File: src/rtl/decoder_3to8_hold_pkg.sv
// Shared constants and state type for the 3-to-8 hold decoder.
// Imported by the interface, the one-hot decode leaf and the top.
package decoder_pkg;

    localparam int CODE_W  = 3;
    localparam int NUM_SEL = 8;
    localparam int CNT_W   = 8;

    typedef enum logic [1:0] {
        IDLE = 2'd0,
        HOLD = 2'd1,
        GAP  = 2'd2
    } state_t;

endpackage

File: src/rtl/decoder_3to8_hold_if.sv
// Handshake input and select-line outputs of the 3-to-8 hold decoder.
// The master side offers codes; the slave side is the decoder itself.
interface decoder_3to8_hold_if;
    import decoder_pkg::*;

    logic               in_valid;
    logic               in_ready;
    logic [CODE_W-1:0]  in_code;
    logic [NUM_SEL-1:0] out_sel;
    logic               out_active;
    logic               busy;
    logic               done;

    modport master (
        output in_valid, in_code,
        input  in_ready, out_sel, out_active, busy, done
    );

    modport slave (
        input  in_valid, in_code,
        output in_ready, out_sel, out_active, busy, done
    );

endinterface

File: src/rtl/decoder_3to8_hold_onehot_dec3.sv
// Purely combinational binary-to-one-hot decode of a 3-bit code.
// Exactly one output bit is set for every input value.
module onehot_dec3
    import decoder_pkg::*;
(
    input  logic [CODE_W-1:0]  code,
    output logic [NUM_SEL-1:0] sel
);

    always_comb begin
        sel       = '0;
        sel[code] = 1'b1;
    end

endmodule

File: src/rtl/decoder_3to8_hold.sv
// Sequential 3-to-8 decoder: holds each select for HOLD_CYCLES, then a
// GAP_CYCLES break, with a one-entry pending buffer for the next code.
module decoder_3to8_hold
    import decoder_pkg::*;
#(
    parameter int HOLD_CYCLES = 4,
    parameter int GAP_CYCLES  = 1
) (
    input  logic               clk,
    input  logic               rst_n,
    decoder_3to8_hold_if.slave bus
);

    localparam logic [CNT_W-1:0] HOLD_LOAD = CNT_W'(HOLD_CYCLES - 1);
    localparam logic [CNT_W-1:0] GAP_LOAD  = CNT_W'((GAP_CYCLES > 0) ? GAP_CYCLES - 1 : 0);

    state_t             state, state_d;
    logic [CNT_W-1:0]   cnt, cnt_d;
    logic [CODE_W-1:0]  cur_code, cur_code_d;
    logic [CODE_W-1:0]  pend_code, pend_code_d;
    logic               pend_full, pend_full_d;
    logic [NUM_SEL-1:0] dec_sel;
    logic [NUM_SEL-1:0] out_sel_q;
    logic               in_ready_q, out_active_q, busy_q, done_q;
    logic               xfer;

    assign xfer = bus.in_valid && in_ready_q;

    // Decoding the next code lets out_sel be registered in step with the state.
    onehot_dec3 u_dec (
        .code (cur_code_d),
        .sel  (dec_sel)
    );

    always_comb begin
        state_d     = state;
        cnt_d       = cnt;
        cur_code_d  = cur_code;
        pend_code_d = pend_code;
        pend_full_d = pend_full;

        unique case (state)
            IDLE: begin
                if (pend_full) begin
                    state_d     = HOLD;
                    cur_code_d  = pend_code;
                    pend_full_d = 1'b0;
                    cnt_d       = HOLD_LOAD;
                end else if (xfer) begin
                    state_d    = HOLD;
                    cur_code_d = bus.in_code;
                    cnt_d      = HOLD_LOAD;
                end
            end
            HOLD: begin
                if (xfer) begin
                    pend_full_d = 1'b1;
                    pend_code_d = bus.in_code;
                end
                if (cnt == '0) begin
                    if (GAP_CYCLES > 0) begin
                        state_d = GAP;
                        cnt_d   = GAP_LOAD;
                    end else if (pend_full) begin
                        state_d     = HOLD;
                        cur_code_d  = pend_code;
                        pend_full_d = 1'b0;
                        cnt_d       = HOLD_LOAD;
                    end else begin
                        state_d = IDLE;
                    end
                end else begin
                    cnt_d = cnt - CNT_W'(1);
                end
            end
            GAP: begin
                if (xfer) begin
                    pend_full_d = 1'b1;
                    pend_code_d = bus.in_code;
                end
                if (cnt == '0) begin
                    if (pend_full) begin
                        state_d     = HOLD;
                        cur_code_d  = pend_code;
                        pend_full_d = 1'b0;
                        cnt_d       = HOLD_LOAD;
                    end else begin
                        state_d = IDLE;
                    end
                end else begin
                    cnt_d = cnt - CNT_W'(1);
                end
            end
            default: state_d = IDLE;
        endcase
    end

    always_ff @(posedge clk or negedge rst_n) begin
        if (!rst_n) begin
            state        <= IDLE;
            cnt          <= '0;
            cur_code     <= '0;
            pend_code    <= '0;
            pend_full    <= 1'b0;
            out_sel_q    <= '0;
            in_ready_q   <= 1'b0;
            out_active_q <= 1'b0;
            busy_q       <= 1'b0;
            done_q       <= 1'b0;
        end else begin
            state        <= state_d;
            cnt          <= cnt_d;
            cur_code     <= cur_code_d;
            pend_code    <= pend_code_d;
            pend_full    <= pend_full_d;
            out_sel_q    <= (state_d == HOLD) ? dec_sel : '0;
            in_ready_q   <= !pend_full_d;
            out_active_q <= (state_d == HOLD);
            busy_q       <= (state_d != IDLE) || pend_full_d;
            done_q       <= (state_d == HOLD) && (cnt_d == '0);
        end
    end

    assign bus.in_ready   = in_ready_q;
    assign bus.out_sel    = out_sel_q;
    assign bus.out_active = out_active_q;
    assign bus.busy       = busy_q;
    assign bus.done       = done_q;

endmodule

File: src/flat_wrapper.sv
// flat-port wrapper written by rule: the top's interface ports become plain ports
module decoder_3to8_hold_flat import decoder_pkg::*;
#(
    parameter int HOLD_CYCLES = 4,
    parameter int GAP_CYCLES  = 1
)
  (clk, rst_n, bus_in_valid, bus_in_code, bus_in_ready, bus_out_sel, bus_out_active, bus_busy, bus_done);
  decoder_3to8_hold_if bus_i ();
  input  logic clk;
  input  logic rst_n;
  input wire logic [$bits(bus_i.in_valid)-1:0] bus_in_valid;
  input wire logic [$bits(bus_i.in_code)-1:0] bus_in_code;
  output wire logic [$bits(bus_i.in_ready)-1:0] bus_in_ready;
  output wire logic [$bits(bus_i.out_sel)-1:0] bus_out_sel;
  output wire logic [$bits(bus_i.out_active)-1:0] bus_out_active;
  output wire logic [$bits(bus_i.busy)-1:0] bus_busy;
  output wire logic [$bits(bus_i.done)-1:0] bus_done;
  assign bus_i.in_valid = bus_in_valid;
  assign bus_i.in_code = bus_in_code;
  assign bus_in_ready = bus_i.in_ready;
  assign bus_out_sel = bus_i.out_sel;
  assign bus_out_active = bus_i.out_active;
  assign bus_busy = bus_i.busy;
  assign bus_done = bus_i.done;
  decoder_3to8_hold #(.HOLD_CYCLES(HOLD_CYCLES), .GAP_CYCLES(GAP_CYCLES)) u_core (.clk(clk), .rst_n(rst_n), .bus(bus_i));
endmodule
File: config.mk
export PLATFORM = ihp-sg13g2
export DESIGN_NAME = decoder_3to8_hold_flat
export DESIGN_NICKNAME = d
export VERILOG_FILES = /design/src/rtl/decoder_3to8_hold_pkg.sv /design/src/rtl/decoder_3to8_hold_if.sv /design/src/rtl/decoder_3to8_hold_onehot_dec3.sv /design/src/rtl/decoder_3to8_hold.sv /design/src/flat_wrapper.sv
export SDC_FILE = /design/constraint.sdc
export NUM_CORES = 1
export LEC_CHECK = 0
export ABC_AREA = 1
export BUFFER_PORTS_ARGS = -buffer_cell sg13g2_buf_1
export CAP_MARGIN = 15
export CORE_MARGIN = 20
export CORE_UTILIZATION = 40
export CTS_BUF_LIST = sg13g2_buf_8 sg13g2_buf_16
export CTS_CLUSTER_DIAMETER = 150
export DETAILED_ROUTE_END_ITERATION = 10
export SKIP_CTS_REPAIR_TIMING = 1
export SLEW_MARGIN = 5
export SYNTH_ARGS = -nofsm -noshare
export SYNTH_HDL_FRONTEND = slang
export SYNTH_SLANG_ARGS = --single-unit
export TNS_END_PERCENT = 100
File: constraint.sdc
create_clock -name clk -period 1.5 [get_ports clk]
set_input_delay 0.075 -clock clk [delete_from_list [all_inputs] [get_ports clk]]
set_output_delay 0.075 -clock clk [all_outputs]
set_load 0.005 [all_outputs]
==> results of run 1 <==
## final timing paths
path / startpoint / end / slack, ps / cells after the start
max in group asynchronous: rst_n / u_core.pend_code[1] / 970 / 2
min in group asynchronous: rst_n / u_core.cur_code[2] / 250 / 1
setup reg to reg: u_core.cnt[0] / u_core.bus.out_sel[1] / 170 / 9
hold / removal: bus_in_code[2] / u_core.pend_code[2] / 120 / 3
setup / recovery: u_core.cnt[0] / u_core.bus.out_sel[1] / 170 / 9
hold reg to reg: u_core.pend_code[2] / u_core.pend_code[2] / 310 / 2
## per-stage QoR
step	hold slack [ps]	util [%]	total power, uW	area [um^2]
floorplan	172	-	1070	2550
global placement	266	45.2	1100	2710
detailed placement	267	45.2	1100	2710
CTS	111	47.2	1520	2820
global route	130	47.2	1550	2820
finish	116	47.2	1500	2820
## critical path: cells and delay by family, from the launching register on
| family | cells | cell delay (ps) |
|---|---|---|
| compound gates | 1 | 90 |
| flops | 1 | 180 |
| simple gates | 8 | 930 |
## cell usage in the layout (no fill, tap or decap), drive strengths merged
cell type	instances
nor3	2
o21ai	8
a21oi	16
nand4	2
nor2b	5
nand2	38
mux2	1
dfrbpq	28
nor2	31
nand3	10
inv	30
nand2b	2
buf	28
xnor2	2
a22oi	1
## metal layers
layer	wire length (um)	GRT usage, %	share of wire (%)	up-vias
Metal5	0	0	0	-
Metal4	6	0	0.16	0
Metal3	2020	7.89	54	2
Metal2	1710	8.40	46	487
Metal1	-	-	-	629
## power by group through the flow
stage	Sequential [uW]	Combinational [uW]	Clock [uW]
floorplan	1040	33.5	0
global placement	1040	55.3	0
detailed placement	1040	56.2	0
CTS	1030	56.5	429
global route	1030	63.9	454
finish	1030	55.2	413
## registers in the layout, indices dropped and copies added, names as in the netlist
name,count
u_core.pend_full,1
u_core.bus.busy,1
u_core.cnt,8
u_core.state,2
u_core.bus.in_ready,1
u_core.cur_code,3
u_core.bus.out_sel,8
u_core.bus.done,1
u_core.pend_code,3
## area by class of cell
type	count	area (um^2)
fillers	376	3160
flip-flops and latches	28	1370
multi-input cells	118	1000
repair buffers	23	167
inverters	30	165
clock buffers	5	118
## cells by family after synthesis
logic type	count (synthesis)
muxes	1
DFF	28
buffers and inverters	31
AOI/OAI and AO/OA	25
xor gates and xnor gates	2
and+or+nand+nor	90
==> impl_metrics.csv, run 1 <==
group,metric,value,unit
die,die_w,120,um
clock_tree,h-tree-depth,2,
layout,antenna_cells,0,
route,vias,1118,
logic_synthesis,synth_xor_xnor_area_share,1.14,%
timing,totalNegativeSetupSlack,0,ps
critical_path,crit_chain,"nor2_2 > nand4_1 > nor3_2 > nand2_2 > nor2b_2 > a21oi_2 > nand2_2 > nand2_2 > nor2_1",
logic_synthesis,yosys-top-cells-count,"35 x nand2_1, 30 x nor2_1, 29 x inv_1, 28 x dfrbpq_1, 15 x a21oi_1",
timing,drv_slew,0,
logic_synthesis,synthCells,177,
logic_synthesis,netlist_area,0.00255,mm^2
timing,setup_viol,0,
place,place_hpwl,3010,um
critical_path,end_kind,"register",
layout,final_cells,204,
route,drc,0,
timing,rsz0062_at_grt,"no",
place,port-buffer-count,17,
critical_path,critPathMaxFanout,7,
global_route,grt_max_degree,9,
pwr,pwr-share-clk,27.5,%
die,start_util,42.5,%
critical_path,max_stage_delay,240,ps
pwr,p_sw,213,uW
die,die-area,0.0143,mm^2
route,wire_per_inst,18.3,um
timing,fmax,749,MHz
logic_synthesis,yosys.area.top_type_share,53.9,%
clock_tree,cts_root_buf,"buf_8",
route,drt-vias-per-instance,5.48,
critical_path,arrival,1350,ps
logic_synthesis,synthSimpleGateAreaFrac,28.3,%
clock_tree,cts_tree,"built",
pwr,peakVddDrop,0.00464,V
place,place.gp.congestion,0.474,
logic_synthesis,synth.net_count,183,
pwr,p_sw_share,14.2,%
route,first_pass_iters,4,
route,final_antenna_net_count,0,
logic_synthesis,postSynthAreaPerCell,14.4,um^2
layout,drive_above_1_share,6.37,%
critical_path,cp_common_cell,"nand2_2",
logic_synthesis,synth_area_leader_cell,"dfrbpq_1",
global_route,grt-ovfl-total,0,
critical_path,worstPathRequired,1520,ps
logic_synthesis,ys.flop_type,"dfrbpq_1",
clock_tree,cts.sinks,28,
critical_path,startpoint_type,"register",
route,drtIter0Drc,40,
die,core_area,0.00599,mm^2
clock_tree,insertion_delay,150,ps
pwr,p_leak,0.207,uW
logic_synthesis,synthTopCellsByArea,"dfrbpq_1 54%, nand2_1 10%, nor2_1 8.6%",
route,drt-total-wl,3740,um
timing,slew_headroom,88.9,%
logic_synthesis,ys_ff_latch,28,
outcome,status,"completed",
timing,finalClockSkew,3.90,ps
logic_synthesis,ys_warn_count,1,
clock_tree,cts.clk_slew.worst_paths,30,ps
timing,fin_crit_sh,89.0,%
logic_synthesis,yosysSeqAreaShare,53.9,%
clock_tree,cts_buffer_depth,2,
timing,final_period_minus_worst_setup_slack,1330,ps
die,ios,18,
place,pre_cts_slack,171,ps
logic_synthesis,synth_comb_area_leader,"simple AND/OR/NAND/NOR gates",
die,die_h,120,um
critical_path,critPathKind,"register to register",
global_route,grt_pass1_wl,6390,um
die,n_tap_cell,0,
logic_synthesis,synth.most_common_cell,"nand2_1",
flow_run,drv_cap,0,
pwr,pwr-share-seq,68.8,%
logic_synthesis,yosysUniqueCellTypes,21,
timing,drv_fanout,0,
global_route,grt_util_all_layers,4.07,%
pwr,internal_power,1290,uW
timing,worstMarginPinSlew,279,ps
pwr,power_density,531,mW/mm^2
die,rows,20,
timing,setup_ws,166,ps
logic_synthesis,synth-compound-area-share,9.19,%
critical_path,crit_path_top_delay_cell,"nor3_2",
logic_synthesis,synth.area.mux_share,0.713,%
hold_path,hold_path.class,"input port to register",
layout,area_growth,10.9,%
clock_tree,cts_made_buffers,5,
timing,hold_viol,0,
global_route,grt_antenna_before_repair,0,
layout,finalNetCount,212,
global_route,grt_pass1_vias,1156,
place,place_inst,199,
pwr,p_comb_share,3.7,%
(Power assumes the default switching activity.)
==> inputs of run 2 (changes only) <==
CELL_PAD_IN_SITES_DETAIL_PLACEMENT = 1   (was not set)
CELL_PAD_IN_SITES_GLOBAL_PLACEMENT = 2   (was not set)
CORE_UTILIZATION = 36   (was 40)
PLACE_DENSITY_LB_ADDON = 0.1   (was not set)
==> run 2 against run 1 <==
- non-clock buffer count increased by 5
- worst setup slack got worse by 32 ps
- combinational power up 3%
- clock power barely moved
- power about the same
- global-route usage increased by 0.25 points
- final area up 1.4%
- sequential share of layout area shrank 0.68 points
- critical path type unchanged
- largest cell class unchanged
==> impl_metrics.csv, run 2 (synthesized netlist as in run 1, its figures left out) <==
group,metric,value,unit
global_route,grt-ovfl-total,0,
critical_path,arrival,1380,ps
timing,slew_headroom,89.1,%
critical_path,worstPathRequired,1510,ps
route,first_pass_iters,4,
die,n_tap_cell,0,
timing,final_period_minus_worst_setup_slack,1370,ps
die,ios,18,
die,die_h,124,um
layout,area_growth,12.5,%
clock_tree,cts.sinks,28,
clock_tree,insertion_delay,140,ps
clock_tree,cts_buffer_depth,2,
route,vias,1160,
die,core_area,0.00663,mm^2
layout,final_cell_mix,"35 x nand2_1, 30 x nor2_1, 29 x inv_1",
timing,hold_viol,0,
critical_path,end_kind,"register",
timing,hold_slack,122,ps
timing,rsz0062_at_grt,"no",
critical_path,critPathMaxFanout,5,
route,drt-total-wl,4530,um
hold_path,hold_path.class,"input port to register",
global_route,grt_pass1_wl,7620,um
route,wire_per_inst,21.7,um
clock_tree,cts_root_buf,"buf_8",
critical_path,critPathKind,"register to register",
pwr,p_leak,0.225,uW
timing,drv_slew,0,
layout,final_common_cell,"nand2_1",
critical_path,cp_common_cell,"nand2_2",
global_route,grt_util_all_layers,4.32,%
timing,setup_ws,134,ps
clock_tree,cts_made_buffers,5,
route,drt-vias-per-instance,5.55,
critical_path,max_stage_delay,180,ps
timing,finalClockSkew,2.95,ps
layout,finalNetCount,217,
place,port-buffer-count,17,
die,rows,21,
critical_path,crit_chain,"nor2_2 > nand4_1 > nor3_2 > buf_2 > nand2_2 > nor2b_2 > a21oi_2 > nand2_2 > nand2_2 > nor2_1",
die,die-area,0.0154,mm^2
timing,drv_fanout,0,
place,place_inst,202,
pwr,power_density,524,mW/mm^2
critical_path,startpoint_type,"register",
clock_tree,cts.clk_slew.worst_paths,30,ps
place,place.gp.congestion,0.490,
route,drtIter0Drc,31,
layout,antenna_cells,0,
critical_path,crit_path_top_delay_cell,"dfrbpq_1",
clock_tree,h-tree-depth,2,
timing,fin_crit_sh,91.1,%
flow_run,drv_cap,0,
timing,worstMarginPinSlew,274,ps
place,pre_cts_slack,98.7,ps
timing,totalNegativeSetupSlack,0,ps
global_route,grt_max_degree,9,
die,die_w,124,um
route,drc,0,
global_route,grt_pass1_vias,1296,
timing,fmax,732,MHz
layout,drive_above_1_share,7.18,%
timing,setup_viol,0,
pwr,power,1500,uW
clock_tree,cts_tree,"built",
pwr,peakVddDrop,0.00691,V
layout,final_cells,209,
place,place_hpwl,3730,um
route,final_antenna_net_count,0,
outcome,status,"completed",
global_route,grt_antenna_before_repair,0,
die,start_util,38.4,%
[run 2: cell count changes in the layout (fill, tap and decap cells not counted), sizes merged]
cell / change
buf: +5
[run 2: critical path: cells and delay by family (launching register included)]
family	cells	cell delay [ps]
compound gates	1	100
simple gates	8	820
flops	1	180
buf+inv	1	130
[run 2: metal layers]
metal | track usage, % | share of wire [%] | vias to the layer above | wire (um)
Metal4 | 0 | 1.1 | 0 | 51
Metal3 | 7.45 | 49 | 6 | 2230
Metal1 | - | - | 640 | -
Metal2 | 10.2 | 50 | 514 | 2250
Metal5 | 0 | 0 | - | 0
[run 2: area by class of cell]
cell class,count,area (um^2)
Timing Repair Buffer,28,207
Multi-Input combinational cell,118,1000
Inverter,30,165
Clock buffer,5,118
Sequential cell,28,1370
Fill cell,489,3770
[run 2: path summary, 6_finish.rpt]
path | endpoint | slack [ps] | from | cells past startpoint
max | u_core.bus.out_sel[1] | 130 | u_core.cnt[0] | 10
min reg2reg | u_core.pend_code[2] | 310 | u_core.pend_code[2] | 2
min | u_core.pend_code[1] | 120 | bus_in_code[1] | 3
min in group asynchronous | u_core.pend_code[2] | 230 | rst_n | 1
max reg2reg | u_core.bus.out_sel[1] | 130 | u_core.cnt[0] | 10
max in group asynchronous | u_core.bus.out_sel[3] | 840 | rst_n | 3
[run 2: metrics by stage]
step / instance area (um^2) / util (%)
5_1_grt: 2860 / 43.2
2_1_floorplan: 2550 / -
3_3_place_gp: 2730 / 41.2
3_5_place_dp: 2730 / 41.2
6_report: 2860 / 43.2
4_1_cts: 2850 / 42.9
[run 2: report_power, final]
| part | internal [uW] | switching (uW) |
|---|---|---|
| registers | 1020 | 11.6 |
| logic | 21.9 | 35.1 |
| clock network | 246 | 165 |
| total | 1290 | 212 |
==> inputs of run 3 (changes only) <==
CTS_BUF_LIST = not set   (was sg13g2_buf_8 sg13g2_buf_16)
==> run 3 against run 2 <==
- clock power decreased by 34%
- clock skew grew 3.5 ps
- worst setup slack about the same
- combinational power about the same
- routed wire length increased by 0.40%
- non-clock buffer count unchanged
- first-iteration DRC count shrank 23%
- die area did not move
- global-route usage hardly changed
- maximum frequency about the same
- cell count unchanged
- core utilization down 0.68 points
==> impl_metrics.csv, run 3 (synthesized netlist as in run 1, its figures left out) <==
group,metric,value,unit
global_route,grt_max_degree,9,
outcome,status,"completed",
layout,final_common_cell,"nand2_1",
place,pre_cts_slack,98.7,ps
timing,totalNegativeSetupSlack,0,ps
pwr,power,1350,uW
timing,slew_headroom,89.3,%
clock_tree,h-tree-depth,2,
critical_path,critPathMaxFanout,5,
critical_path,critPathKind,"register to register",
timing,worstMarginPinSlew,269,ps
hold_path,hold_path.class,"input port to register",
route,drc,0,
die,n_tap_cell,0,
place,placed_area,0.00273,mm^2
die,die-area,0.0154,mm^2
pwr,p_leak,0.225,uW
layout,drive_above_1_share,7.18,%
timing,hold_viol,0,
clock_tree,cts.clk_slew.worst_paths,50,ps
route,drt-total-wl,4550,um
critical_path,startpoint_type,"register",
timing,finalClockSkew,6.46,ps
layout,seqCellArea,0.00137,mm^2
timing,final_period_minus_worst_setup_slack,1370,ps
layout,finalNetCount,217,
flow_run,drv_cap,0,
layout,n_fill_cell,496,
critical_path,cp_num_buf_inv,1,
route,drt-vias-per-instance,5.49,
route,wire_per_inst,21.8,um
critical_path,arrival,1430,ps
critical_path,crit_chain,"nor2_2 > nand4_1 > nor3_2 > buf_2 > nand2_2 > nor2b_2 > a21oi_2 > nand2_2 > nand2_2 > nor2_1",
clock_tree,cts_root_buf,"buf_4",
die,rows,21,
die,start_util,38.4,%
timing,fin_crit_sh,91.1,%
global_route,grt_pass1_vias,1291,
pwr,power_density,481,mW/mm^2
die,die_w,124,um
die,ios,18,
layout,final_cell_mix,"35 x nand2_1, 30 x nor2_1, 29 x inv_1",
layout,area_growth,10.7,%
timing,drv_fanout,0,
place,port-buffer-count,17,
clock_tree,cts_buffer_depth,2,
pwr,peakVddDrop,0.00541,V
global_route,grt_antenna_before_repair,0,
route,final_antenna_net_count,0,
timing,setup_ws,134,ps
clock_tree,cts.sinks,28,
layout,multi_input_area,0.00100,mm^2
critical_path,worstPathRequired,1570,ps
clock_tree,insertion_delay,200,ps
layout,final_core_util,42.5,%
clock_tree,cts_made_buffers,5,
layout,final_cell_area,0.00282,mm^2
clock_tree,cts_tree,"built",
global_route,grt_util_all_layers,4.33,%
critical_path,cp_common_cell,"nand2_2",
layout,antenna_cells,0,
die,die_h,124,um
place,place.gp.congestion,0.490,
global_route,grt_pass1_wl,7620,um
critical_path,crit_path_top_delay_cell,"dfrbpq_1",
critical_path,end_kind,"register",
critical_path,max_stage_delay,190,ps
route,vias,1148,
timing,fmax,732,MHz
global_route,grt-ovfl-total,0,
route,drtIter0Drc,24,
place,place_hpwl,3730,um
timing,drv_slew,0,
timing,setup_viol,0,
route,first_pass_iters,4,
critical_path,cp_top_family,"simple AND/OR/NAND/NOR gates",
die,core_area,0.00663,mm^2
-- run 3: cell count changes in the layout (fill, tap and decap cells not counted) --
cell,before,now
buf_4,0,5
buf_8,5,0
-- run 3: metal layers --
layer / global-route usage, % / vias up / wire [um]
Metal5: 0 / - / 0
Metal4: 0 / 0 / 4
Metal3: 7.40 / 2 / 2220
Metal2: 10.3 / 507 / 2320
Metal1: - / 639 / -
-- run 3: area by class of cell --
class	count	area share (%)
multi-input combinational	118	35.5
clock buffer	5	2.58
sequential	28	48.7
timing repair buffer	28	7.34
inverter	30	5.86
-- run 3: worst min-delay path, stage by stage --
cell	delay (ps)
buf_1	60
nor2_1	60
a21oi_1	30
-- run 3: power by group --
part           total [uW]  internal, uW  switching [uW]
clock                 270           123             147
sequential           1030          1020            11.8
combinational        56.9          21.9            35.0
total                1350          1160             193
-- run 3: path summary, 6_finish.rpt --
kind | end | slack [ps] | depth (start not counted) | startpoint
max in group asynchronous | u_core.bus.out_sel[2] | 890 | 3 | rst_n
setup reg to reg | u_core.bus.out_sel[1] | 130 | 10 | u_core.cnt[0]
min in group asynchronous | u_core.pend_code[2] | 180 | 1 | rst_n
hold reg to reg | u_core.pend_code[1] | 320 | 2 | u_core.pend_code[1]
hold / removal | u_core.pend_code[1] | 60 | 3 | bus_in_code[1]
setup / recovery | u_core.bus.out_sel[1] | 130 | 10 | u_core.cnt[0]
-- run 3: metrics by stage --
stage                     hold slack, ps  cells
final                               64.5    209
after floorplan                      172    177
after global placement               265    202
after global routing                64.0    209
after detailed placement             277    202
after CTS                           60.7    207
